File: config.mk
export PLATFORM = asap7
export DESIGN_NAME = jzjpcc_fetch_control
export DESIGN_NICKNAME = d
export VERILOG_FILES = /design/src/rtl/jzjpcc_fetch_control.sv
export SDC_FILE = /design/constraint.sdc
export NUM_CORES = 1
export LEC_CHECK = 0
export BUFFER_PORTS_ARGS = -buffer_cell BUFx2_ASAP7_75t_R
export CAP_MARGIN = 25
export CORE_ASPECT_RATIO = 2
export CORE_UTILIZATION = 53
export CORNER = BC
export DETAILED_ROUTE_END_ITERATION = 12
export GPL_TIMING_DRIVEN = 0
export HOLD_SLACK_MARGIN = 3.0
export PLACE_DENSITY = 0.89
export SLEW_MARGIN = 10
export SYNTH_ARGS = -nofsm -noshare
export SYNTH_HDL_FRONTEND = slang
export SYNTH_SLANG_ARGS = --single-unit
File: constraint.sdc
# times in ps, capacitances in fF
create_clock -name clock -period 360 [get_ports clock]
set_clock_uncertainty 20 [all_clocks]
set_input_delay 36 -clock clock [delete_from_list [all_inputs] [get_ports clock]]
set_output_delay 36 -clock clock [all_outputs]
set_load 1 [all_outputs]
File: src/rtl/jzjpcc_fetch_control.sv
// jzjpcc_fetch_control
// Fetch-stage PC sequencing: chooses each cycle between holding the PC,
// incrementing it, or loading a redirect target. Taken branches from execute
// take priority over jumps from decode. A redirect that arrives while
// instruction memory is busy is parked in a pending register until memory can
// accept it. An ebreak halt state freezes fetch until an external resume.
//
// Optional build feature: define JZJPCC_FETCH_PERF_COUNTERS_EN to get real
// redirect and stall-cycle counters. Without it, both counter ports are tied
// to zero and no counter flops exist.

module jzjpcc_fetch_control #(
    parameter int COUNTER_WIDTH = 32
) (
    input  logic                     clock,
    input  logic                     reset,
    input  logic                     hazardStall,
    input  logic                     imemReady,
    input  logic                     branchTaken,
    input  logic [31:2]              branchTarget,
    input  logic                     jumpRequest,
    input  logic [31:2]              jumpTarget,
    input  logic                     haltRequest,
    input  logic                     resume,
    output logic                     pcStall,
    output logic                     pcWriteEnable,
    output logic [31:2]              newPC,
    output logic                     flushFetch,
    output logic                     flushDecode,
    output logic                     halted,
    output logic [COUNTER_WIDTH-1:0] redirectCount,
    output logic [COUNTER_WIDTH-1:0] stallCycleCount
);

    typedef enum logic [1:0] {
        ST_RUN      = 2'd0,
        ST_WAIT_MEM = 2'd1,
        ST_HALTED   = 2'd2
    } state_t;

    state_t      r_state;
    logic        r_pending_valid;
    logic [31:2] r_pending_target;

    state_t      w_state_next;
    logic        w_pending_valid_next;
    logic [31:2] w_pending_target_next;

    logic        w_pc_stall;
    logic        w_pc_write_enable;
    logic [31:2] w_target;
    logic        w_flush_fetch;
    logic        w_flush_decode;
    logic        w_halted;
    logic        w_redirect;
    logic [31:2] w_redirect_target;
    logic        w_wait_target_sel;

    // Next-state and raw output decode from state, pending register and requests
    always_comb begin
        w_state_next          = r_state;
        w_pending_valid_next  = r_pending_valid;
        w_pending_target_next = r_pending_target;
        w_pc_stall            = 1'b0;
        w_pc_write_enable     = 1'b0;
        w_target              = 30'd0;
        w_flush_fetch         = 1'b0;
        w_flush_decode        = 1'b0;
        w_halted              = 1'b0;
        w_redirect            = 1'b0;
        w_redirect_target     = 30'd0;
        w_wait_target_sel     = 1'b0;

        case (r_state)
            ST_RUN: begin
                if (haltRequest) begin
                    // ebreak wins over any redirect in the same cycle
                    w_state_next   = ST_HALTED;
                    w_pc_stall     = 1'b1;
                    w_flush_fetch  = 1'b1;
                    w_flush_decode = 1'b1;
                end else begin
                    if (branchTaken) begin
                        w_redirect        = 1'b1;
                        w_redirect_target = branchTarget;
                        w_flush_fetch     = 1'b1;
                        w_flush_decode    = 1'b1;
                    end else if (jumpRequest && !hazardStall) begin
                        w_redirect        = 1'b1;
                        w_redirect_target = jumpTarget;
                        w_flush_fetch     = 1'b1;
                    end else begin
                        w_redirect        = 1'b0;
                    end

                    if (w_redirect) begin
                        if (imemReady) begin
                            w_pc_write_enable = 1'b1;
                            w_target          = w_redirect_target;
                        end else begin
                            // Memory busy: park the target and keep fetch frozen
                            w_pc_stall            = 1'b1;
                            w_pending_valid_next  = 1'b1;
                            w_pending_target_next = w_redirect_target;
                            w_state_next          = ST_WAIT_MEM;
                        end
                    end else begin
                        w_pc_stall = hazardStall | ~imemReady;
                    end
                end
            end

            ST_WAIT_MEM: begin
                w_flush_fetch = 1'b1;
                if (haltRequest) begin
                    // Keep the parked redirect so it is applied after resume
                    w_state_next   = ST_HALTED;
                    w_pc_stall     = 1'b1;
                    w_flush_decode = 1'b1;
                end else begin
                    w_wait_target_sel = branchTaken;
                    w_flush_decode    = branchTaken;
                    if (w_wait_target_sel) begin
                        w_redirect_target = branchTarget;
                    end else begin
                        w_redirect_target = r_pending_target;
                    end

                    if (imemReady) begin
                        w_pc_write_enable    = 1'b1;
                        w_target             = w_redirect_target;
                        w_pending_valid_next = 1'b0;
                        w_state_next         = ST_RUN;
                    end else begin
                        w_pc_stall            = 1'b1;
                        w_pending_target_next = w_redirect_target;
                    end
                end
            end

            ST_HALTED: begin
                w_pc_stall    = 1'b1;
                w_flush_fetch = 1'b1;
                w_halted      = 1'b1;
                if (resume) begin
                    if (r_pending_valid) begin
                        w_state_next = ST_WAIT_MEM;
                    end else begin
                        w_state_next = ST_RUN;
                    end
                end else begin
                    w_state_next = ST_HALTED;
                end
            end

            default: begin
                // Unreachable encoding: recover to a clean running state
                w_state_next          = ST_RUN;
                w_pending_valid_next  = 1'b0;
                w_pending_target_next = 30'd0;
                w_pc_stall            = 1'b1;
                w_flush_fetch         = 1'b1;
                w_flush_decode        = 1'b1;
            end
        endcase
    end

    // State and pending-redirect registers with synchronous reset
    always_ff @(posedge clock) begin
        if (reset) begin
            r_state          <= ST_RUN;
            r_pending_valid  <= 1'b0;
            r_pending_target <= 30'd0;
        end else begin
            r_state          <= w_state_next;
            r_pending_valid  <= w_pending_valid_next;
            r_pending_target <= w_pending_target_next;
        end
    end

    // Reset forces a frozen, fully flushed pipeline; newPC is zero unless written
    assign pcStall       = reset ? 1'b1 : w_pc_stall;
    assign pcWriteEnable = reset ? 1'b0 : w_pc_write_enable;
    assign newPC         = (reset || !w_pc_write_enable) ? 30'd0 : w_target;
    assign flushFetch    = reset ? 1'b1 : w_flush_fetch;
    assign flushDecode   = reset ? 1'b1 : w_flush_decode;
    assign halted        = reset ? 1'b0 : w_halted;

`ifdef JZJPCC_FETCH_PERF_COUNTERS_EN
    localparam logic [COUNTER_WIDTH-1:0] CNT_ZERO = {COUNTER_WIDTH{1'b0}};
    localparam logic [COUNTER_WIDTH-1:0] CNT_ONE  = {{(COUNTER_WIDTH-1){1'b0}}, 1'b1};

    logic [COUNTER_WIDTH-1:0] r_redirect_count;
    logic [COUNTER_WIDTH-1:0] r_stall_cycle_count;

    // Wrapping performance counters: applied redirects and non-halt stall cycles
    always_ff @(posedge clock) begin
        if (reset) begin
            r_redirect_count    <= CNT_ZERO;
            r_stall_cycle_count <= CNT_ZERO;
        end else begin
            if (pcWriteEnable) begin
                r_redirect_count <= r_redirect_count + CNT_ONE;
            end else begin
                r_redirect_count <= r_redirect_count;
            end
            if (pcStall && !halted) begin
                r_stall_cycle_count <= r_stall_cycle_count + CNT_ONE;
            end else begin
                r_stall_cycle_count <= r_stall_cycle_count;
            end
        end
    end

    assign redirectCount   = r_redirect_count;
    assign stallCycleCount = r_stall_cycle_count;
`else
    assign redirectCount   = {COUNTER_WIDTH{1'b0}};
    assign stallCycleCount = {COUNTER_WIDTH{1'b0}};
`endif

endmodule

==> flow_summary.ini, run 1 <==
[critical_path]
worstPathArrival_ps = 219
cp_slowest_cell = DFFHQNx1
startpoint = r_state[1]
required_ps = 304
crit_path_end_kind = output port
cp_top_family = buffers and inverters
r2r_cells = 5
worst-setup-path-type = register to output port
reg2reg_from = r_state[1]
worst_setup_path_start_kind = register
crit_top_cell = BUFx2
max_stage_delay_ps = 50
crit_chain = BUFx3 -> BUFx2 -> AND3x1 -> OA31x2 -> AND2x2 -> BUFx2
cp.buffers_inverters = 3
path_max_fanout = 10
crit_cells = 6

[timing]
setup_tns_ps = 0
finalHoldViolCount = 0
worstMarginPinSlew_ps = 50.7
fin_ws_ps = 84.7
setup_viol_count_final = 0
maxSlewHeadroom_pct = 84.2
min_period_over_period_pct = 76.5
max_freq_mhz = 3630
whs_ps = 12.6
drv_slew = 0
finalCriticalPeriod_ps = 275
rsz0062_at_grt = false

[logic_synthesis]
yosys-top-cells-area = DFFHQNx1 (22%), OA31x2 (15%), BUFx2 (14%)
synth_seq_cells = 33
yosys_most_used_dff = DFFHQNx1
synthSimpleGateAreaFrac_pct = 23.3
syn_area_um2 = 44.6
synth_top_cell_area_share_pct = 21.6
synth.most_common_cell = BUFx2
synth.distinct_cells = 28
synth_top_area_cell = DFFHQNx1
yosys.area_share.adder_pct = 0
synth_comb_area_leader = compound AO/OA/AOI/OAI gates
ys.warnings.count = 1
synth_compound_area_share_pct = 33.2
synthArstFlopShare_pct = 0
synth-xor-area-share_pct = 0.360
synth-seq-area-share_pct = 21.6
synthTopCellsByCount = BUFx2 (88), INVx1 (37), AND3x1 (34), AO21x1 (33), DFFHQNx1 (33)
syn_inst = 383
synthesis.area_per_instance_um2 = 0.116

[finish]
antennaDiodeCount = 0
final-seq-area_um2 = 9.62
multi_input_area_um2 = 25.3
fillers = 438
final_cell_area_um2 = 58.4
area_delta_synth_final_pct = 31.1
fin_nets = 626
drive_gt1_share_pct = 56.3
fin_util_pct = 71.6
final_cell_count_no_fill = 652

[routing]
viasPerCell = 5.91
vias = 3854
drtAntennaViolNets = 0
routed_wl_um = 1140
drc = 0
wire_per_inst_um = 1.75
initialDrtViolationCount = 36
drt-pass1-iter-count = 3

[clock_tree]
cts_buffer_depth = 2
path_clk_slew_ps = 15
cts_resized = 0
cts_tree = built
postCtsSetupBuffers = 0
insertion_delay_ps = 41
clock_tree.htree_level_count = 2
cts_hold_buffers = 4
cts_sinks = 33
clockRootBuffer = BUFx4
cts_made_buffers = 5

[run_status]
status = finished, final reports clean

[hold_path]
min_path_cells = 4
holdCritStartpoint = imemReady
hold_path.class = primary input to register

[global_routing]
grt_pass1_vias = 4005
grt_max_degree = 11
grtUsageTotal_pct = 11.2
grt_pass1_wl_um = 1760
overflow = 0

[placement]
post-place-ws_ps = 129
portBuffers = 101
routabilityCongestion = 0.521
place_area_um2 = 57.4
placed_cells = 641
place_hpwl_um = 959

[floorplanning]
die_w_um = 8.48
die_h_um = 15.0
dieArea_um2 = 127
ios = 167
core.rowCount = 47
start_util_pct = 54.6
coreArea_um2 = 81.5

[flow_run]
cap_violations = 0

[power]
finalPower_mw = 0.396
power_density_mw_per_mm2 = 6780
p_leak_nw = 34.2
vdd_drop_max_uv = 2050
-- power by group --
| group | internal, mW | switching, mW |
|---|---|---|
| Combinational | 0.0799 | 0.0738 |
| Sequential | 0.150 | 0.00318 |
| Clock | 0.0435 | 0.0462 |
-- sequential cells by signal, indices dropped and copies added (netlist names) --
name,flops
r_pending_target,30
r_state,2
r_pending_valid,1
-- path summary, 6_finish.rpt --
check	endpoint	slack, ps
setup / recovery	newPC[3]	85
hold reg to reg	r_pending_target[25]	26
hold / removal	r_state[0]	13
setup reg to reg	r_pending_target[4]	162
-- layer usage --
metal  vias up  GRT usage [%]  wire [µm]  part of all wire (%)
M7           -              0          0                     0
M6           0              0          0                     0
M5           0           6.26         93                   8.2
M4          84           5.69        135                    12
M3         263           25.2        602                    53
M2        1939           16.8        306                    27
M1        1568              -          -                     -
-- kinds of logic (layout without fill, tap and decap cells) --
family / Yosys count / in the layout
buffers and inverters: 139 / 251
AND/OR/NAND/NOR: 109 / 109
AO/OA/AOI/OAI: 100 / 100
other: 1 / 64
flip-flops: 33 / 33
XOR/XNOR: 1 / 1
-- cell usage in the layout, fill, tap and decap left out, types with 3 or more instances in the layout --
master	instances
BUFx2	194
TIELOx1	64
INVx1	37
AND3x1	34
AO21x1	33
DFFHQNx1	33
AND4x1	30
OA31x2	30
AO22x2	30
AND2x2	29
BUFx3	6
BUFx6f	5
BUFx4	5
OR3x1	4
NAND2x1	3
OR4x1	3
OA211x2	3
-- final cells by class --
type | count | area share [%]
multi-input cells | 210 | 43.4
clock buffers | 7 | 1.20
inverters | 39 | 3.05
plain buffers | 100 | 13.3
flip-flops and latches | 33 | 16.5
repair buffers | 105 | 13.1
tie cells | 64 | 4.79
well taps | 94 | 4.69
-- worst register-to-register path, delay by kind of cell, from the launching register on --
kind            cells  stage delay, ps
compound gates      2              50
buf+inv             2              48
flops               1              50
simple gates        1              28
Note: power is estimated with default switching activity, not from simulation.
==> inputs of run 2 (changes only) <==
--- a/config.mk
+++ b/config.mk
@@ -8,12 +8,12 @@
 export BUFFER_PORTS_ARGS = -buffer_cell BUFx2_ASAP7_75t_R
 export CAP_MARGIN = 25
 export CORE_ASPECT_RATIO = 2
-export CORE_UTILIZATION = 53
+export CORE_UTILIZATION = 44
 export CORNER = BC
 export DETAILED_ROUTE_END_ITERATION = 12
 export GPL_TIMING_DRIVEN = 0
 export HOLD_SLACK_MARGIN = 3.0
-export PLACE_DENSITY = 0.89
+export PLACE_DENSITY = 0.79
 export SLEW_MARGIN = 10
 export SYNTH_ARGS = -nofsm -noshare
 export SYNTH_HDL_FRONTEND = slang
==> constraint.sdc (replaced) <==
# times in ps, capacitances in fF
create_clock -name clock -period 240 [get_ports clock]
set_clock_uncertainty 20 [all_clocks]
set_input_delay 24 -clock clock [delete_from_list [all_inputs] [get_ports clock]]
set_output_delay 24 -clock clock [all_outputs]
set_load 1 [all_outputs]
==> flow_summary.ini, run 2 (synthesis gave the netlist of run 1 again) <==
[clock_tree]
path_clk_slew_ps = 15
cts_tree = built
insertion_delay_ps = 41
clockRootBuffer = BUFx4
cts_buffer_depth = 2
cts_made_buffers = 5
cts_sinks = 33
clock_tree.htree_level_count = 2

[power]
vdd_drop_max_uv = 2960
p_leak_nw = 41.0
finalPower_mw = 0.625
power_density_mw_per_mm2 = 9730

[placement]
portBuffers = 101
place_hpwl_um = 983
routabilityCongestion = 0.527

[routing]
routed_wl_um = 1230
wire_per_inst_um = 1.77
drt-pass1-iter-count = 2
viasPerCell = 5.88
vias = 4092
drtAntennaViolNets = 0
drc = 0
initialDrtViolationCount = 58

[critical_path]
worst-setup-path-type = register to output port
crit_path_end_kind = output port
cp_slowest_cell = DFFHQNx1
worstPathArrival_ps = 210
crit_chain = BUFx6f -> AND2x4 -> BUFx3 -> AND4x1 -> OA31x2 -> AND2x2 -> BUFx3
max_stage_delay_ps = 43
path_max_fanout = 5
required_ps = 196
crit_top_cell = BUFx3
worst_setup_path_start_kind = register

[run_status]
status = finished, violations left
violations = setup timing

[global_routing]
overflow = 0
grt_pass1_wl_um = 1860
grtUsageTotal_pct = 10.2
grt_pass1_vias = 4258
grt_max_degree = 11

[finish]
final_cell_mix = BUFx2 (187), TIELOx1 (64), INVx1 (37)
fin_nets = 659
area_delta_synth_final_pct = 44.2
final_common_cell = BUFx2
antennaDiodeCount = 0
largest_reg_flops = 30
fin_util_pct = 64.7
reg_top3 = r_pending_target (30), r_state (2), r_pending_valid (1)
top_register = r_pending_target
drive_gt1_share_pct = 58.8

[timing]
finalCriticalPeriod_ps = 254
maxSlewHeadroom_pct = 85.2
worstMarginPinSlew_ps = 47.2
min_period_over_period_pct = 106
finalHoldViolCount = 0
setup_tns_ps = -388
fin_ws_ps = -14.4
drv_slew = 0
rsz0062_at_grt = true
setup_viol_count_final = 31
max_freq_mhz = 3930

[floorplanning]
ios = 167
core.rowCount = 52
coreArea_um2 = 99.3
die_h_um = 16.2
dieArea_um2 = 148
start_util_pct = 44.9
die_w_um = 9.12

[hold_path]
hold_path.class = primary input to register

[flow_run]
cap_violations = 0
## run 2: stage by stage
stage / instance area [µm²] / hold WS (ps) / std cells / setup slack (ps)
6_report: 64.2 / 3.91 / 696 / -14.4
5_1_grt: 64.2 / 3.01 / 696 / -19.4
4_1_cts: 63.2 / 3.02 / 689 / -14.8
2_1_floorplan: 47.3 / -1.27 / 446 / 49.3
3_3_place_gp: 57.7 / 17.7 / 651 / 24.3
3_5_place_dp: 57.7 / 17.6 / 651 / 23.6
## run 2: worst max-delay path, delay by kind of cell (launching register included)
kind | cells | cell delay [ps]
and+or+nand+nor | 3 | 56
AOI/OAI and AO/OA | 1 | 22
buffers and inverters | 3 | 45
DFF | 1 | 43
## run 2: path summary, 6_finish.rpt
check	startpoint	end	slack [ps]	cells after the start
setup reg to reg	r_state[1]	r_pending_target[27]	40	6
setup / recovery	r_state[1]	newPC[26]	-14	7
hold / removal	jumpTarget[29]	r_pending_target[29]	4	4
hold reg to reg	r_pending_target[26]	r_pending_target[26]	26	2
## run 2: where the power goes
group          switching, mW  internal (mW)  total [mW]  leakage, nW
clock network         0.0701         0.0658       0.136        0.511
logic                  0.120          0.141       0.261         35.1
registers            0.00432          0.225       0.229         5.41
## run 2: routing by layer
metal | wire length (µm) | track usage, % | vias up
M4 | 132 | 4.44 | 86
M3 | 661 | 23.9 | 293
M5 | 93 | 4.97 | 0
M7 | 0 | 0 | -
M1 | - | - | 1635
M2 | 344 | 15.4 | 2078
M6 | 0 | 0 | 0
## run 2: cell type report
class | instances | area [µm²]
flip-flops and latches | 33 | 9.62
tie cells | 64 | 2.80
fillers | 549 | 35.1
clock buffers | 8 | 0.729
plain buffers | 100 | 8.12
well taps | 104 | 3.03
repair buffers | 138 | 11.9
inverters | 39 | 1.79
multi-input cells | 210 | 26.3
## run 2: timing repair
| action | CTS | global route |
|---|---|---|
| pin swaps | 3 | 7 |
| hold buffers | 22 | 5 |
| setup endpoints to repair | 31 | 31 |
| gates resized for setup | 76 | 9 |
| cloned | 3 | 1 |
| endpoints found under the hold margin | 16 | 5 |
| setup buffers | 5 | 1 |
==> inputs of run 3 (changes only) <==
--- a/config.mk
+++ b/config.mk
@@ -5,10 +5,12 @@
 export SDC_FILE = /design/constraint.sdc
 export NUM_CORES = 1
 export LEC_CHECK = 0
+export ABC_AREA = 1
+export ABC_CLOCK_PERIOD_IN_PS = 240
 export BUFFER_PORTS_ARGS = -buffer_cell BUFx2_ASAP7_75t_R
 export CAP_MARGIN = 25
 export CORE_ASPECT_RATIO = 2
-export CORE_UTILIZATION = 44
+export CORE_UTILIZATION = 46
 export CORNER = BC
 export DETAILED_ROUTE_END_ITERATION = 12
 export GPL_TIMING_DRIVEN = 0
==> flow_summary.ini, run 3 <==
[logic_synthesis]
synth.distinct_cells = 23
synth_top_cell_area_share_pct = 18.0
synth-seq-area-share_pct = 18.0
synth_top_area_cell = DFFHQNx1
syn_inst = 508
synthTopCellsByCount = BUFx2 (80), INVx1 (71), NAND2x1 (65), OAI21x1 (62), NOR2x2 (61)
syn_area_um2 = 53.6
synthArstFlopShare_pct = 0
yosys_most_used_dff = DFFHQNx1
synthesis.area_per_instance_um2 = 0.105
yosys-top-cells-area = DFFHQNx1 (18%), NOR2x2 (17%), OAI21x1 (14%)
ys.warnings.count = 1
synth.most_common_cell = BUFx2
synth_seq_cells = 33

[floorplanning]
die_h_um = 17.3
core.rowCount = 56
ios = 167
die_w_um = 9.63
coreArea_um2 = 114
dieArea_um2 = 166
start_util_pct = 46.9

[critical_path]
required_ps = 196
worst_setup_path_start_kind = register
crit_path_end_kind = output port
reg2reg_from = r_state[1]
worst-setup-path-type = register to output port
reg2reg_slack_ps = 27
worstPathArrival_ps = 200
path_max_fanout = 10
rr_endpoint = r_pending_target[15]
r2r_cells = 11

[finish]
final_cell_count_no_fill = 819
fin_util_pct = 62.4
drive_gt1_share_pct = 51.5
fin_nets = 774
largest_reg_flops = 30
area_delta_synth_final_pct = 33.1
final_cell_area_um2 = 71.3
top_register = r_pending_target
final_common_cell = BUFx2
antennaDiodeCount = 0
reg_top3 = r_pending_target (30), r_state (2), r_pending_valid (1)
final_cell_mix = BUFx2 (179), INVx1 (69), NAND2x1 (64), TIELOx1 (64)

[run_status]
status = finished, violations left
violations = setup timing

[power]
clock_power_share_pct = 20.8
p_switching_mw = 0.312
vdd_drop_max_uv = 3830
p_int_mw = 0.516
p_leak_nw = 45.6
switching_share_pct = 37.7
combPwrFrac_pct = 49.4
power_density_mw_per_mm2 = 11600
finalPower_mw = 0.827
seqPwrFrac_pct = 29.7

[routing]
wire_per_inst_um = 1.38
viasPerCell = 5.21
route.m4.wl_um = 124
drc = 0
routed_wl_um = 1130
wl_m3_um = 551
drt-pass1-iter-count = 3
wl_m2_um = 381
initialDrtViolationCount = 47
vias = 4267
drtAntennaViolNets = 0

[clock_tree]
cts_tree = built
insertion_delay_ps = 41
clockRootBuffer = BUFx4
cts_made_buffers = 5
cts_buffer_depth = 2
cts_sinks = 33
path_clk_slew_ps = 16
clock_tree.htree_level_count = 2

[timing]
setup_tns_ps = -91.5
min_period_over_period_pct = 102
drv_slew = 0
fin_ws_ps = -4.29
maxSlewHeadroom_pct = 83.9
rsz0062_at_grt = true
finalCriticalPeriod_ps = 244
whs_ps = 3.92
setup_viol_count_final = 29
finalHoldViolCount = 0
worstMarginPinSlew_ps = 51.5
max_freq_mhz = 4090

[placement]
portBuffers = 101
place_hpwl_um = 901
place_area_um2 = 67.0
post-place-ws_ps = 8.84
routabilityCongestion = 0.535
placed_cells = 784

[global_routing]
grt_max_degree = 11
grtUsageTotal_pct = 8.28
overflow = 0
grt_pass1_wl_um = 1800
grt_pass1_vias = 4188

[hold_path]
min_path_cells = 6
holdCritStartpoint = jumpTarget[16]
hold_path.class = primary input to register
whs_endpoint = r_pending_target[16]

[flow_run]
cap_violations = 0
[run 3: layout make-up]
cell class              count  area [µm²]
fillers                   691        43.0
inverters                  75        3.44
repair buffers            128        9.80
plain buffers              93        8.21
well taps                 112        3.27
tie cells                  64        2.80
flip-flops and latches     33        9.64
multi-input cells         306        33.2
clock buffers               8       0.977
[run 3: per-layer routing]
layer  vias to the layer above  GRT usage (%)  part of all wire (%)
M4                          97           3.70                    11
M3                         250           16.7                    49
M5                           0           3.73                   6.8
M6                           0              0                     0
M7                           -              0                     0
M1                        1825              -                     -
M2                        2095           16.4                    34
[run 3: how the worst max path moves through the flow]
stage               startpoint         to  slack (ps)  cells past startpoint
global route        r_state[0]  newPC[19]         -11                      7
floorplan           r_state[0]  newPC[10]          36                      6
CTS                 r_state[0]   newPC[4]          -6                      7
global placement    r_state[0]  newPC[30]          10                      7
finish              r_state[0]  newPC[20]          -4                      7
detailed placement  r_state[0]  newPC[21]           9                      7
[run 3: what timing repair did]
| action | CTS | global route |
|---|---|---|
| hold buffers | 8 | 0 |
| resized for setup | 41 | 3 |
| gates cloned | 3 | 0 |
| pin swaps | 3 | 14 |
| setup buffers | 4 | 12 |
| hold endpoints to repair | 5 | 0 |
| setup endpoints to repair | 31 | 30 |
[run 3: kinds of logic (layout without fill, tap and decap cells)]
family | Yosys count | in the layout | share of synthesized area [%]
buffers and inverters | 168 | 304 | 20.4
AOI/OAI and AO/OA | 130 | 130 | 25.7
DFF | 33 | 33 | 18.0
and+or+nand+nor | 176 | 176 | 35.9
other | 1 | 64 | 0.0817
[run 3: critical path, stage by stage (launching register included)]
cell,delay [ps]
DFFHQNx2,52
INVx3,10
NAND2x2,15
INVx1,7
OA21x2,23
BUFx6f,17
AND2x2,17
BUFx2,13
[run 3: power by group through the flow]
stage / logic [mW] / registers (mW) / clock network, mW
2_1_floorplan: 0.312 / 0.253 / 0
3_3_place_gp: 0.363 / 0.253 / 0
3_5_place_dp: 0.366 / 0.253 / 0
4_1_cts: 0.394 / 0.246 / 0.174
5_1_grt: 0.427 / 0.247 / 0.180
6_report: 0.409 / 0.246 / 0.172
